### config.mk
export PLATFORM = ihp-sg13g2
export DESIGN_NAME = note_sequencer_flat
export DESIGN_NICKNAME = d
export VERILOG_FILES = /design/src/rtl/note_sequencer_pkg.sv /design/src/rtl/note_sequencer_if.sv /design/src/rtl/note_sequencer_beat_divider.sv /design/src/rtl/note_sequencer.sv /design/src/flat_wrapper.sv
export SDC_FILE = /design/constraint.sdc
export NUM_CORES = 1
export LEC_CHECK = 0
export BUFFER_PORTS_ARGS = -buffer_cell sg13g2_buf_2
export CAP_MARGIN = 25
export CORE_ASPECT_RATIO = 0.8
export CORE_MARGIN = 20
export CORE_UTILIZATION = 38
export CTS_CLUSTER_SIZE = 6
export DETAILED_ROUTE_END_ITERATION = 10
export PLACE_DENSITY = 0.63
export SYNTH_ARGS = -nofsm -noshare
export SYNTH_HDL_FRONTEND = slang
export SYNTH_SLANG_ARGS = --single-unit
export TNS_END_PERCENT = 5
### constraint.sdc
create_clock -name clk -period 1.7 [get_ports clk]
set_clock_uncertainty 0.1 [all_clocks]
set_input_delay 0.085 -clock clk [delete_from_list [all_inputs] [get_ports clk]]
set_output_delay 0.085 -clock clk [all_outputs]
set_load 0.05 [all_outputs]
### src/rtl/note_sequencer_pkg.sv
//------------------------------------------------------------------------------
// Module      : note_sequencer_pkg
// Description : Shared note codes, sequencer state encoding and ROM word layout.
// Revision    : 1.0 - initial release
//------------------------------------------------------------------------------
`timescale 1ns/1ps
`default_nettype none

package note_sequencer_pkg;

    localparam int NOTE_W_DEF   = 3;
    localparam int DUR_W_DEF    = 8;
    localparam int ADDR_W_DEF   = 8;
    localparam int TICK_DIV_DEF = 421875;

    localparam logic [2:0] NOTE_REST = 3'd0;
    localparam logic [2:0] NOTE_C    = 3'd1;
    localparam logic [2:0] NOTE_D    = 3'd2;
    localparam logic [2:0] NOTE_E    = 3'd3;
    localparam logic [2:0] NOTE_F    = 3'd4;
    localparam logic [2:0] NOTE_G    = 3'd5;
    localparam logic [2:0] NOTE_A    = 3'd6;
    localparam logic [2:0] NOTE_B    = 3'd7;

    typedef enum logic [2:0] {
        ST_IDLE  = 3'd0,
        ST_FETCH = 3'd1,
        ST_LATCH = 3'd2,
        ST_PLAY  = 3'd3,
        ST_DONE  = 3'd4
    } state_t;

    // ROM word is {note, dur}: duration in the low field, note above it
    localparam int ROM_DUR_LSB = 0;

    function automatic int rom_note_lsb(input int dur_w);
        return dur_w;
    endfunction

endpackage

`default_nettype wire

### src/rtl/note_sequencer_if.sv
//------------------------------------------------------------------------------
// Module      : note_sequencer_if
// Description : Song ROM, detector and judgement signals of the note sequencer.
// Revision    : 1.0 - initial release
//------------------------------------------------------------------------------
`timescale 1ns/1ps
`default_nettype none

interface note_sequencer_if #(
    parameter int NOTE_W = 3,
    parameter int DUR_W  = 8,
    parameter int ADDR_W = 8
);
    logic                    start;
    logic                    pause;
    logic [ADDR_W-1:0]       rom_addr;
    logic [NOTE_W+DUR_W-1:0] rom_data;
    logic [NOTE_W-1:0]       detected_note;
    logic                    detected_valid;
    logic [NOTE_W-1:0]       current_note;
    logic                    note_active;
    logic                    hit_pulse;
    logic                    miss_pulse;
    logic                    beat_tick;
    logic                    busy;
    logic                    song_done;

    // master is the sequencer itself, slave is the surrounding system
    modport master (
        input  start, pause, rom_data, detected_note, detected_valid,
        output rom_addr, current_note, note_active, hit_pulse, miss_pulse,
               beat_tick, busy, song_done
    );

    modport slave (
        output start, pause, rom_data, detected_note, detected_valid,
        input  rom_addr, current_note, note_active, hit_pulse, miss_pulse,
               beat_tick, busy, song_done
    );
endinterface

`default_nettype wire

### src/rtl/note_sequencer_beat_divider.sv
//------------------------------------------------------------------------------
// Module      : note_sequencer_beat_divider
// Description : Counts 0..TICK_DIV-1 while enabled; strobes beat_tick on wrap.
// Revision    : 1.0 - initial release
//------------------------------------------------------------------------------
`timescale 1ns/1ps
`default_nettype none

module note_sequencer_beat_divider #(
    parameter int TICK_DIV = 421875
) (
    input  logic clk,
    input  logic reset,
    input  logic en,
    output logic beat_tick
);
    localparam int CNT_W = (TICK_DIV > 1) ? $clog2(TICK_DIV) : 1;
    localparam logic [CNT_W-1:0] C_LAST = CNT_W'(TICK_DIV - 1);

    logic [CNT_W-1:0] r_cnt;
    logic             w_wrap;

    assign w_wrap    = (r_cnt == C_LAST);
    assign beat_tick = en && w_wrap;

    always_ff @(posedge clk or posedge reset) begin
        if (reset) begin
            r_cnt <= '0;
        end else if (en) begin
            r_cnt <= w_wrap ? '0 : r_cnt + CNT_W'(1);
        end
    end
endmodule

`default_nettype wire

### src/rtl/note_sequencer.sv
//------------------------------------------------------------------------------
// Module      : note_sequencer
// Description : Steps a {note, dur} song ROM on the beat tick and judges the
//               detected note against the expected one (hit / miss pulses).
// Revision    : 1.0 - initial release
//------------------------------------------------------------------------------
`timescale 1ns/1ps
`default_nettype none

module note_sequencer
    import note_sequencer_pkg::*;
#(
    parameter int NOTE_W   = NOTE_W_DEF,
    parameter int DUR_W    = DUR_W_DEF,
    parameter int ADDR_W   = ADDR_W_DEF,
    parameter int TICK_DIV = TICK_DIV_DEF
) (
    input  logic             clk,
    input  logic             reset,
    note_sequencer_if.master bus
);
    localparam int C_NOTE_LSB = rom_note_lsb(DUR_W);

    state_t             r_state,    w_state_nxt;
    logic [ADDR_W-1:0]  r_addr,     w_addr_nxt;
    logic [NOTE_W-1:0]  r_note,     w_note_nxt;
    logic [DUR_W-1:0]   r_dur,      w_dur_nxt;
    logic               r_hit_flag, w_hit_flag_nxt;

    logic               w_tick;
    logic               w_hit;
    logic               w_miss;
    logic               w_is_note;
    logic [NOTE_W-1:0]  w_rom_note;
    logic [DUR_W-1:0]   w_rom_dur;

    assign w_rom_note = bus.rom_data[C_NOTE_LSB +: NOTE_W];
    assign w_rom_dur  = bus.rom_data[ROM_DUR_LSB +: DUR_W];
    assign w_is_note  = (r_note != NOTE_W'(NOTE_REST));

    note_sequencer_beat_divider #(
        .TICK_DIV (TICK_DIV)
    ) u_beat_divider (
        .clk       (clk),
        .reset     (reset),
        .en        (!bus.pause),
        .beat_tick (w_tick)
    );

    always_ff @(posedge clk or posedge reset) begin
        if (reset) begin
            r_state    <= ST_IDLE;
            r_addr     <= '0;
            r_note     <= '0;
            r_dur      <= '0;
            r_hit_flag <= 1'b0;
        end else begin
            r_state    <= w_state_nxt;
            r_addr     <= w_addr_nxt;
            r_note     <= w_note_nxt;
            r_dur      <= w_dur_nxt;
            r_hit_flag <= w_hit_flag_nxt;
        end
    end

    always_comb begin
        w_state_nxt    = r_state;
        w_addr_nxt     = r_addr;
        w_note_nxt     = r_note;
        w_dur_nxt      = r_dur;
        w_hit_flag_nxt = r_hit_flag;
        w_hit          = 1'b0;
        w_miss         = 1'b0;

        case (r_state)
            ST_IDLE, ST_DONE: begin
                if (bus.start) begin
                    w_addr_nxt  = '0;
                    w_state_nxt = ST_FETCH;
                end
            end
            ST_FETCH: begin
                w_state_nxt = ST_LATCH;
            end
            ST_LATCH: begin
                w_note_nxt     = w_rom_note;
                w_dur_nxt      = w_rom_dur;
                w_hit_flag_nxt = 1'b0;
                w_state_nxt    = (w_rom_dur == '0) ? ST_DONE : ST_PLAY;
            end
            ST_PLAY: begin
                // Detection is independent of the beat so it stays live under pause
                w_hit = w_is_note && bus.detected_valid &&
                        (bus.detected_note == r_note) && !r_hit_flag;
                if (w_hit) begin
                    w_hit_flag_nxt = 1'b1;
                end
                if (w_tick) begin
                    w_dur_nxt = r_dur - DUR_W'(1);
                    if (r_dur == DUR_W'(1)) begin
                        w_miss = w_is_note && !r_hit_flag && !w_hit;
                        if (r_addr == '1) begin
                            w_state_nxt = ST_DONE;
                        end else begin
                            w_addr_nxt  = r_addr + ADDR_W'(1);
                            w_state_nxt = ST_FETCH;
                        end
                    end
                end
            end
            default: begin
                w_state_nxt = ST_IDLE;
            end
        endcase
    end

    assign bus.rom_addr     = r_addr;
    assign bus.current_note = r_note;
    assign bus.note_active  = (r_state == ST_PLAY) && w_is_note;
    assign bus.hit_pulse    = w_hit;
    assign bus.miss_pulse   = w_miss;
    assign bus.beat_tick    = w_tick;
    assign bus.busy         = (r_state != ST_IDLE) && (r_state != ST_DONE);
    assign bus.song_done    = (r_state == ST_DONE);
endmodule

`default_nettype wire

### src/flat_wrapper.sv
// flat-port wrapper written by rule: the top's interface ports become plain ports
module note_sequencer_flat import note_sequencer_pkg::*;
#(
    parameter int NOTE_W   = NOTE_W_DEF,
    parameter int DUR_W    = DUR_W_DEF,
    parameter int ADDR_W   = ADDR_W_DEF,
    parameter int TICK_DIV = TICK_DIV_DEF
)
  (clk, reset, bus_start, bus_pause, bus_rom_data, bus_detected_note, bus_detected_valid, bus_rom_addr, bus_current_note, bus_note_active, bus_hit_pulse, bus_miss_pulse, bus_beat_tick, bus_busy, bus_song_done);
  note_sequencer_if #(.NOTE_W(NOTE_W), .DUR_W(DUR_W), .ADDR_W(ADDR_W)) bus_i ();
  input  logic clk;
  input  logic reset;
  input wire logic [$bits(bus_i.start)-1:0] bus_start;
  input wire logic [$bits(bus_i.pause)-1:0] bus_pause;
  input wire logic [$bits(bus_i.rom_data)-1:0] bus_rom_data;
  input wire logic [$bits(bus_i.detected_note)-1:0] bus_detected_note;
  input wire logic [$bits(bus_i.detected_valid)-1:0] bus_detected_valid;
  output wire logic [$bits(bus_i.rom_addr)-1:0] bus_rom_addr;
  output wire logic [$bits(bus_i.current_note)-1:0] bus_current_note;
  output wire logic [$bits(bus_i.note_active)-1:0] bus_note_active;
  output wire logic [$bits(bus_i.hit_pulse)-1:0] bus_hit_pulse;
  output wire logic [$bits(bus_i.miss_pulse)-1:0] bus_miss_pulse;
  output wire logic [$bits(bus_i.beat_tick)-1:0] bus_beat_tick;
  output wire logic [$bits(bus_i.busy)-1:0] bus_busy;
  output wire logic [$bits(bus_i.song_done)-1:0] bus_song_done;
  assign bus_i.start = bus_start;
  assign bus_i.pause = bus_pause;
  assign bus_i.rom_data = bus_rom_data;
  assign bus_i.detected_note = bus_detected_note;
  assign bus_i.detected_valid = bus_detected_valid;
  assign bus_rom_addr = bus_i.rom_addr;
  assign bus_current_note = bus_i.current_note;
  assign bus_note_active = bus_i.note_active;
  assign bus_hit_pulse = bus_i.hit_pulse;
  assign bus_miss_pulse = bus_i.miss_pulse;
  assign bus_beat_tick = bus_i.beat_tick;
  assign bus_busy = bus_i.busy;
  assign bus_song_done = bus_i.song_done;
  note_sequencer #(.NOTE_W(NOTE_W), .DUR_W(DUR_W), .ADDR_W(ADDR_W), .TICK_DIV(TICK_DIV)) u_core (.clk(clk), .reset(reset), .bus(bus_i));
endmodule
==> impl_metrics.yaml, run 1 <==
critical_path:
  r2r_start: "u_core.u_beat_divider.r_cnt[13]"
  critical_path_class: "reg -> out"
  end_kind: "primary output"
  cp.required_ps: 1510
  start_kind: "flip-flop"
  crit_path_max_fanout: 8
  cp-startpoint: "u_core.r_dur[2]"
  worstPathArrival_ps: 1400
die:
  die_x_um: 163
  io_pins: 36
  core_um2: 11600
  nWellTaps: 0
  initial_core_util: 0.396
  die-height_um: 138
  dieArea_um2: 22500
  rows: 25
global_route:
  grt-ovfl-total: 0
  grt_pass1_wl_mm: 14.7
  grt_max_degree: 9
  grt_pass1_vias: 2375
  grtUsageTotal: 0.0569
  antenna_found_initial: 0
placement:
  hpwl_mm: 7.10
  place.gp.congestion: 0.497
  numPortBuffers: 35
  place_ws_ps: 171
sta:
  slew_violations: 0
  worst_pin_slew_ps: 325
  fin_setup_tns_ps: 0
  rsz0062_at_grt: "false"
  min_period_ps: 1580
  drv_fanout: 0
  relSlewSlack: 0.870
  timing.final.crit_share: 0.930
  fmax_mhz: 632
  final.setup.worst_slack_ps: 119
  hold_viol_final: 0
  final-setup-viol-count: 0
detailed_routing:
  firstDrtPassIters: 4
  drc: 0
  vias: 2330
  routed_wl_mm: 9.23
  wire_per_inst_um: 24.9
  via_per_inst: 6.28
  drtIter0Drc: 152
  drtAntennaViolNets: 0
synthesis:
  syn-num-nets: 314
  ys_types: 31
  synth.avg_cell_area_um2: 15.5
  ys.flop_type: "dfrbpq_1"
  syn_area_um2: 4580
  yosysWarnings: 1
  ys_seq_area_frac: 0.449
  synth_cells: 295
  synth_seq_cells: 42
pwr:
  finalPower_uw: 2390
  p_leak_uw: 0.411
  peakVddDrop_mv: 4.69
  power_density_nw_per_um2: 447
clock_network:
  htree_levels: 3
  cts_max_path_buffers: 2
  path_clk_slew_ps: 40
  root_buffer: "buf_4"
  cts_tree: "done"
  insertion_delay_ps: 230
  clock-sinks: 42
  cts_buffers: 9
worst_hold_path:
  hp-start: "bus_detected_valid"
  hold_path.class: "in -> reg"
final_layout:
  drive_gt1_frac: 0.151
  syn_to_final_growth_pct: 16.8
  antenna_cells: 0
  final_nets: 386
run:
  maxCapViolations: 0
status:
  status: "finished, final reports clean"
## sequential cells by signal, summed over array words and instances, names as in the netlist
signal and cells:
u_core.bus.current_note 3, u_core.bus.rom_addr 8, u_core.r_dur 8, u_core.r_hit_flag 1, u_core.r_state 3, u_core.u_beat_divider.r_cnt 19
## stage by stage
stage	area, um^2	hold slack [ps]	std cells	utilization
2_1_floorplan	4580	114	295	-
3_3_place_gp	4980	176	342	0.430
3_5_place_dp	4980	180	342	0.430
4_1_cts	5320	16.2	368	0.460
5_1_grt	5350	13.4	371	0.462
6_report	5350	29.7	371	0.462
## final timing paths
kind	end	slack, ps	depth (start not counted)
worst min-delay path	u_core.r_hit_flag	30	4
worst min register to register	u_core.r_state[1]	210	1
worst max register to register	u_core.r_dur[1]	190	7
max in group asynchronous	u_core.r_dur[4]	980	4
worst max-delay path	bus_miss_pulse	120	5
min in group asynchronous	u_core.r_state[0]	40	2
## where the power goes
part           switching (uW)  total [uW]  internal (uW)
clock network             229         434            205
registers                 114        1620           1510
logic                     178         333            155
total                     521        2390           1870
## cell usage after synthesis (2+ instances only)
master	n	area [um^2]
nand2_1	23	167
or4_1	5	72.6
and3_1	3	38.1
xnor2_1	12	174
nand4_1	16	174
nand3_1	22	200
nor4_1	10	109
nor2b_1	10	90.7
and2_1	12	109
nor3_1	15	136
nor4_2	4	87.1
a22oi_1	5	54.2
nor2_1	25	181
dfrbpq_1	42	2060
o21ai_1	16	145
nand2b_1	12	109
buf_1	11	79.8
or3_1	2	25.4
mux2_1	4	72.6
or2_1	6	54.4
inv_1	8	43.5
nand3b_1	7	88.9
a21oi_1	7	63.5
and4_1	5	72.6
xor2_1	7	102
## worst max-delay path, stage by stage (launching register included)
cell      delay, ps
dfrbpq_1        240
or3_2           250
nor4_2          150
and4_2          250
and3_1          130
buf_2           140
## layer usage
layer,up-vias,routed length [um],track usage,part of all wire
Metal5,-,3,0,0.00033
Metal4,2,216,0,0.023
Metal3,44,4530,0.103,0.49
Metal2,1056,4480,0.127,0.49
Metal1,1228,-,-,-
## final cells by class
cell class                      count  area (um^2)
Clock buffer                        9          131
Clock inverter                      6         32.7
Fill cell                         709         6220
Inverter                            9         50.8
Multi-Input combinational cell    231         2370
Sequential cell                    42         2060
Timing Repair Buffer               74          706
## layout by cell type (no fill, tap or decap), drive strengths merged
| cell type | count |
|---|---|
| buf | 72 |
| dfrbpq | 42 |
| nor2 | 26 |
| nand2 | 23 |
| nand3 | 22 |
| nand4 | 16 |
| o21ai | 16 |
| nor3 | 16 |
| inv | 15 |
| nor4 | 14 |
| nand2b | 12 |
| xnor2 | 12 |
| and2 | 12 |
| dlygate4sd3 | 11 |
| nor2b | 10 |
| nand3b | 7 |
| xor2 | 7 |
| a21oi | 7 |
| or2 | 6 |
| a22oi | 5 |
| or4 | 5 |
| and4 | 5 |
| mux2 | 4 |
| and3 | 3 |
| or3 | 2 |
| a21o | 1 |
## cell families after synthesis
group	share of synthesized area
and+or+nand+nor	0.381
DFF	0.449
AOI/OAI and AO/OA	0.0602
buffers and inverters	0.0337
xor gates and xnor gates	0.0602
muxes	0.0159
## timing repair
action	CTS	global route
resized for setup	0	2
setup endpoints to repair	0	2
setup buffers	0	3
hold buffers	11	0
hold endpoints to repair	11	0
No activity file was read; power rests on OpenSTA's default activity.
==> run 2: changes to the inputs <==
==> constraint.sdc (replaced) <==
create_clock -name clk -period 1.9 [get_ports clk]
set_clock_uncertainty 0.1 [all_clocks]
set_input_delay 0.095 -clock clk [delete_from_list [all_inputs] [get_ports clk]]
set_output_delay 0.095 -clock clk [all_outputs]
set_load 0.05 [all_outputs]
==> impl_metrics.yaml, run 2 (synthesized netlist as in run 1, its figures left out) <==
sta:
  fmax_mhz: 587
  rsz0062_at_grt: "false"
  slew_violations: 0
  drv_fanout: 0
  fin_setup_tns_ps: 0
  final.setup.worst_slack_ps: 197
  final-setup-viol-count: 0
  timing.final.crit_share: 0.896
  hold_viol_final: 0
  relSlewSlack: 0.865
  worst_pin_slew_ps: 339
  min_period_ps: 1700
global_route:
  grt-ovfl-total: 0
  grt_pass1_vias: 2385
  antenna_found_initial: 0
  grt_max_degree: 9
  grt_pass1_wl_mm: 14.6
  grtUsageTotal: 0.0555
clock_network:
  cts-resized-gates: 0
  cts_max_path_buffers: 2
  cts_buffers: 9
  root_buffer: "buf_4"
  htree_levels: 3
  insertion_delay_ps: 230
  clock-sinks: 42
  path_clk_slew_ps: 40
  cts_tree: "done"
final_layout:
  antenna_cells: 0
  drive_gt1_frac: 0.143
  final_nets: 379
  layout_common_cells: "dfrbpq_1, buf_2, nor2_1, buf_1, nand2_1"
  syn_to_final_growth_pct: 14.9
  multi_input_area_um2: 2370
  regMostFlops: "u_core.u_beat_divider.r_cnt"
  final_common_cell: "dfrbpq_1"
  final-seq-area_um2: 2060
  fillers: 711
  largest_register_ffs: 19
detailed_routing:
  drtAntennaViolNets: 0
  wirelength_metal2_mm: 4.34
  via_per_inst: 6.31
  firstDrtPassIters: 4
  top_layer: "Metal4"
  route.metal3.wl_mm: 4.52
  dr_wl_metal4_um: 98
  vias: 2298
  drtIter0Drc: 110
  wire_per_inst_um: 24.6
  drc: 0
  routed_wl_mm: 8.96
placement:
  hpwl_mm: 7.01
  place.gp.congestion: 0.494
  numPortBuffers: 35
  place_ws_ps: 250
die:
  core_um2: 11600
  rows: 25
  initial_core_util: 0.396
  nWellTaps: 0
  io_pins: 36
  die_x_um: 163
  die-height_um: 138
  dieArea_um2: 22500
critical_path:
  critical_path_class: "reg -> out"
  crit_path_max_fanout: 6
  start_kind: "flip-flop"
  end_kind: "primary output"
  worstPathArrival_ps: 1510
  cp.required_ps: 1700
status:
  status: "finished, final reports clean"
pwr:
  peakVddDrop_mv: 6.43
  power_density_nw_per_um2: 405
  p_leak_uw: 0.416
worst_hold_path:
  hold_path.class: "in -> reg"
run:
  maxCapViolations: 0
[run 2: path summary, 6_finish.rpt]
kind	startpoint	endpoint	slack [ps]	cells past startpoint
max in group asynchronous	reset	u_core.u_beat_divider.r_cnt[9]	1110	4
setup reg to reg	u_core.u_beat_divider.r_cnt[10]	u_core.r_dur[2]	300	8
setup / recovery	u_core.u_beat_divider.r_cnt[10]	bus_beat_tick	200	7
hold reg to reg	u_core.r_state[2]	u_core.r_state[1]	200	1
hold / removal	bus_rom_data[1]	u_core.r_dur[1]	10	3
min in group asynchronous	reset	u_core.bus.current_note[1]	100	2
[run 2: metal layers]
layer	track usage	up-vias
Metal5	0	-
Metal4	0	0
Metal3	0.105	28
Metal2	0.118	1053
Metal1	-	1217
[run 2: timing repair]
item / 4_1_cts / 5_1_grt
setup endpoints to repair: 0 / 1
setup buffers: 0 / 3
endpoints found under the hold margin: 5 / 2
hold buffers: 5 / 2
[run 2: critical path: stages (launching register included)]
cell and delay (ps):
dfrbpq_1 220, nand4_1 250, nor2_2 190, nand3_1 120, buf_4 100, inv_2 60, buf_1 160, buf_2 190
[run 2: final cells by class]
| cell class | instances | share of cell area |
|---|---|---|
| Clock buffer | 9 | 0.0248 |
| Multi-Input combinational cell | 231 | 0.450 |
| Sequential cell | 42 | 0.391 |
| Timing Repair Buffer | 67 | 0.118 |
| Clock inverter | 6 | 0.00621 |
| Inverter | 9 | 0.00966 |
[run 2: report_power, final]
part	internal, uW	switching (uW)
logic	133	159
clock network	183	204
registers	1350	102
[run 2: stage by stage]
| stage | std cells | util | cell area (um^2) | hold WS (ps) | power [uW] |
|---|---|---|---|---|---|
| 3_5_place_dp | 339 | 0.428 | 4950 | 179 | 1750 |
| 5_1_grt | 364 | 0.455 | 5260 | 7.27 | 2220 |
| 2_1_floorplan | 295 | - | 4580 | 124 | 1650 |
| 6_report | 364 | 0.455 | 5260 | 13.4 | 2130 |
| 3_3_place_gp | 339 | 0.428 | 4950 | 183 | 1740 |
| 4_1_cts | 359 | 0.449 | 5200 | 3.69 | 2140 |
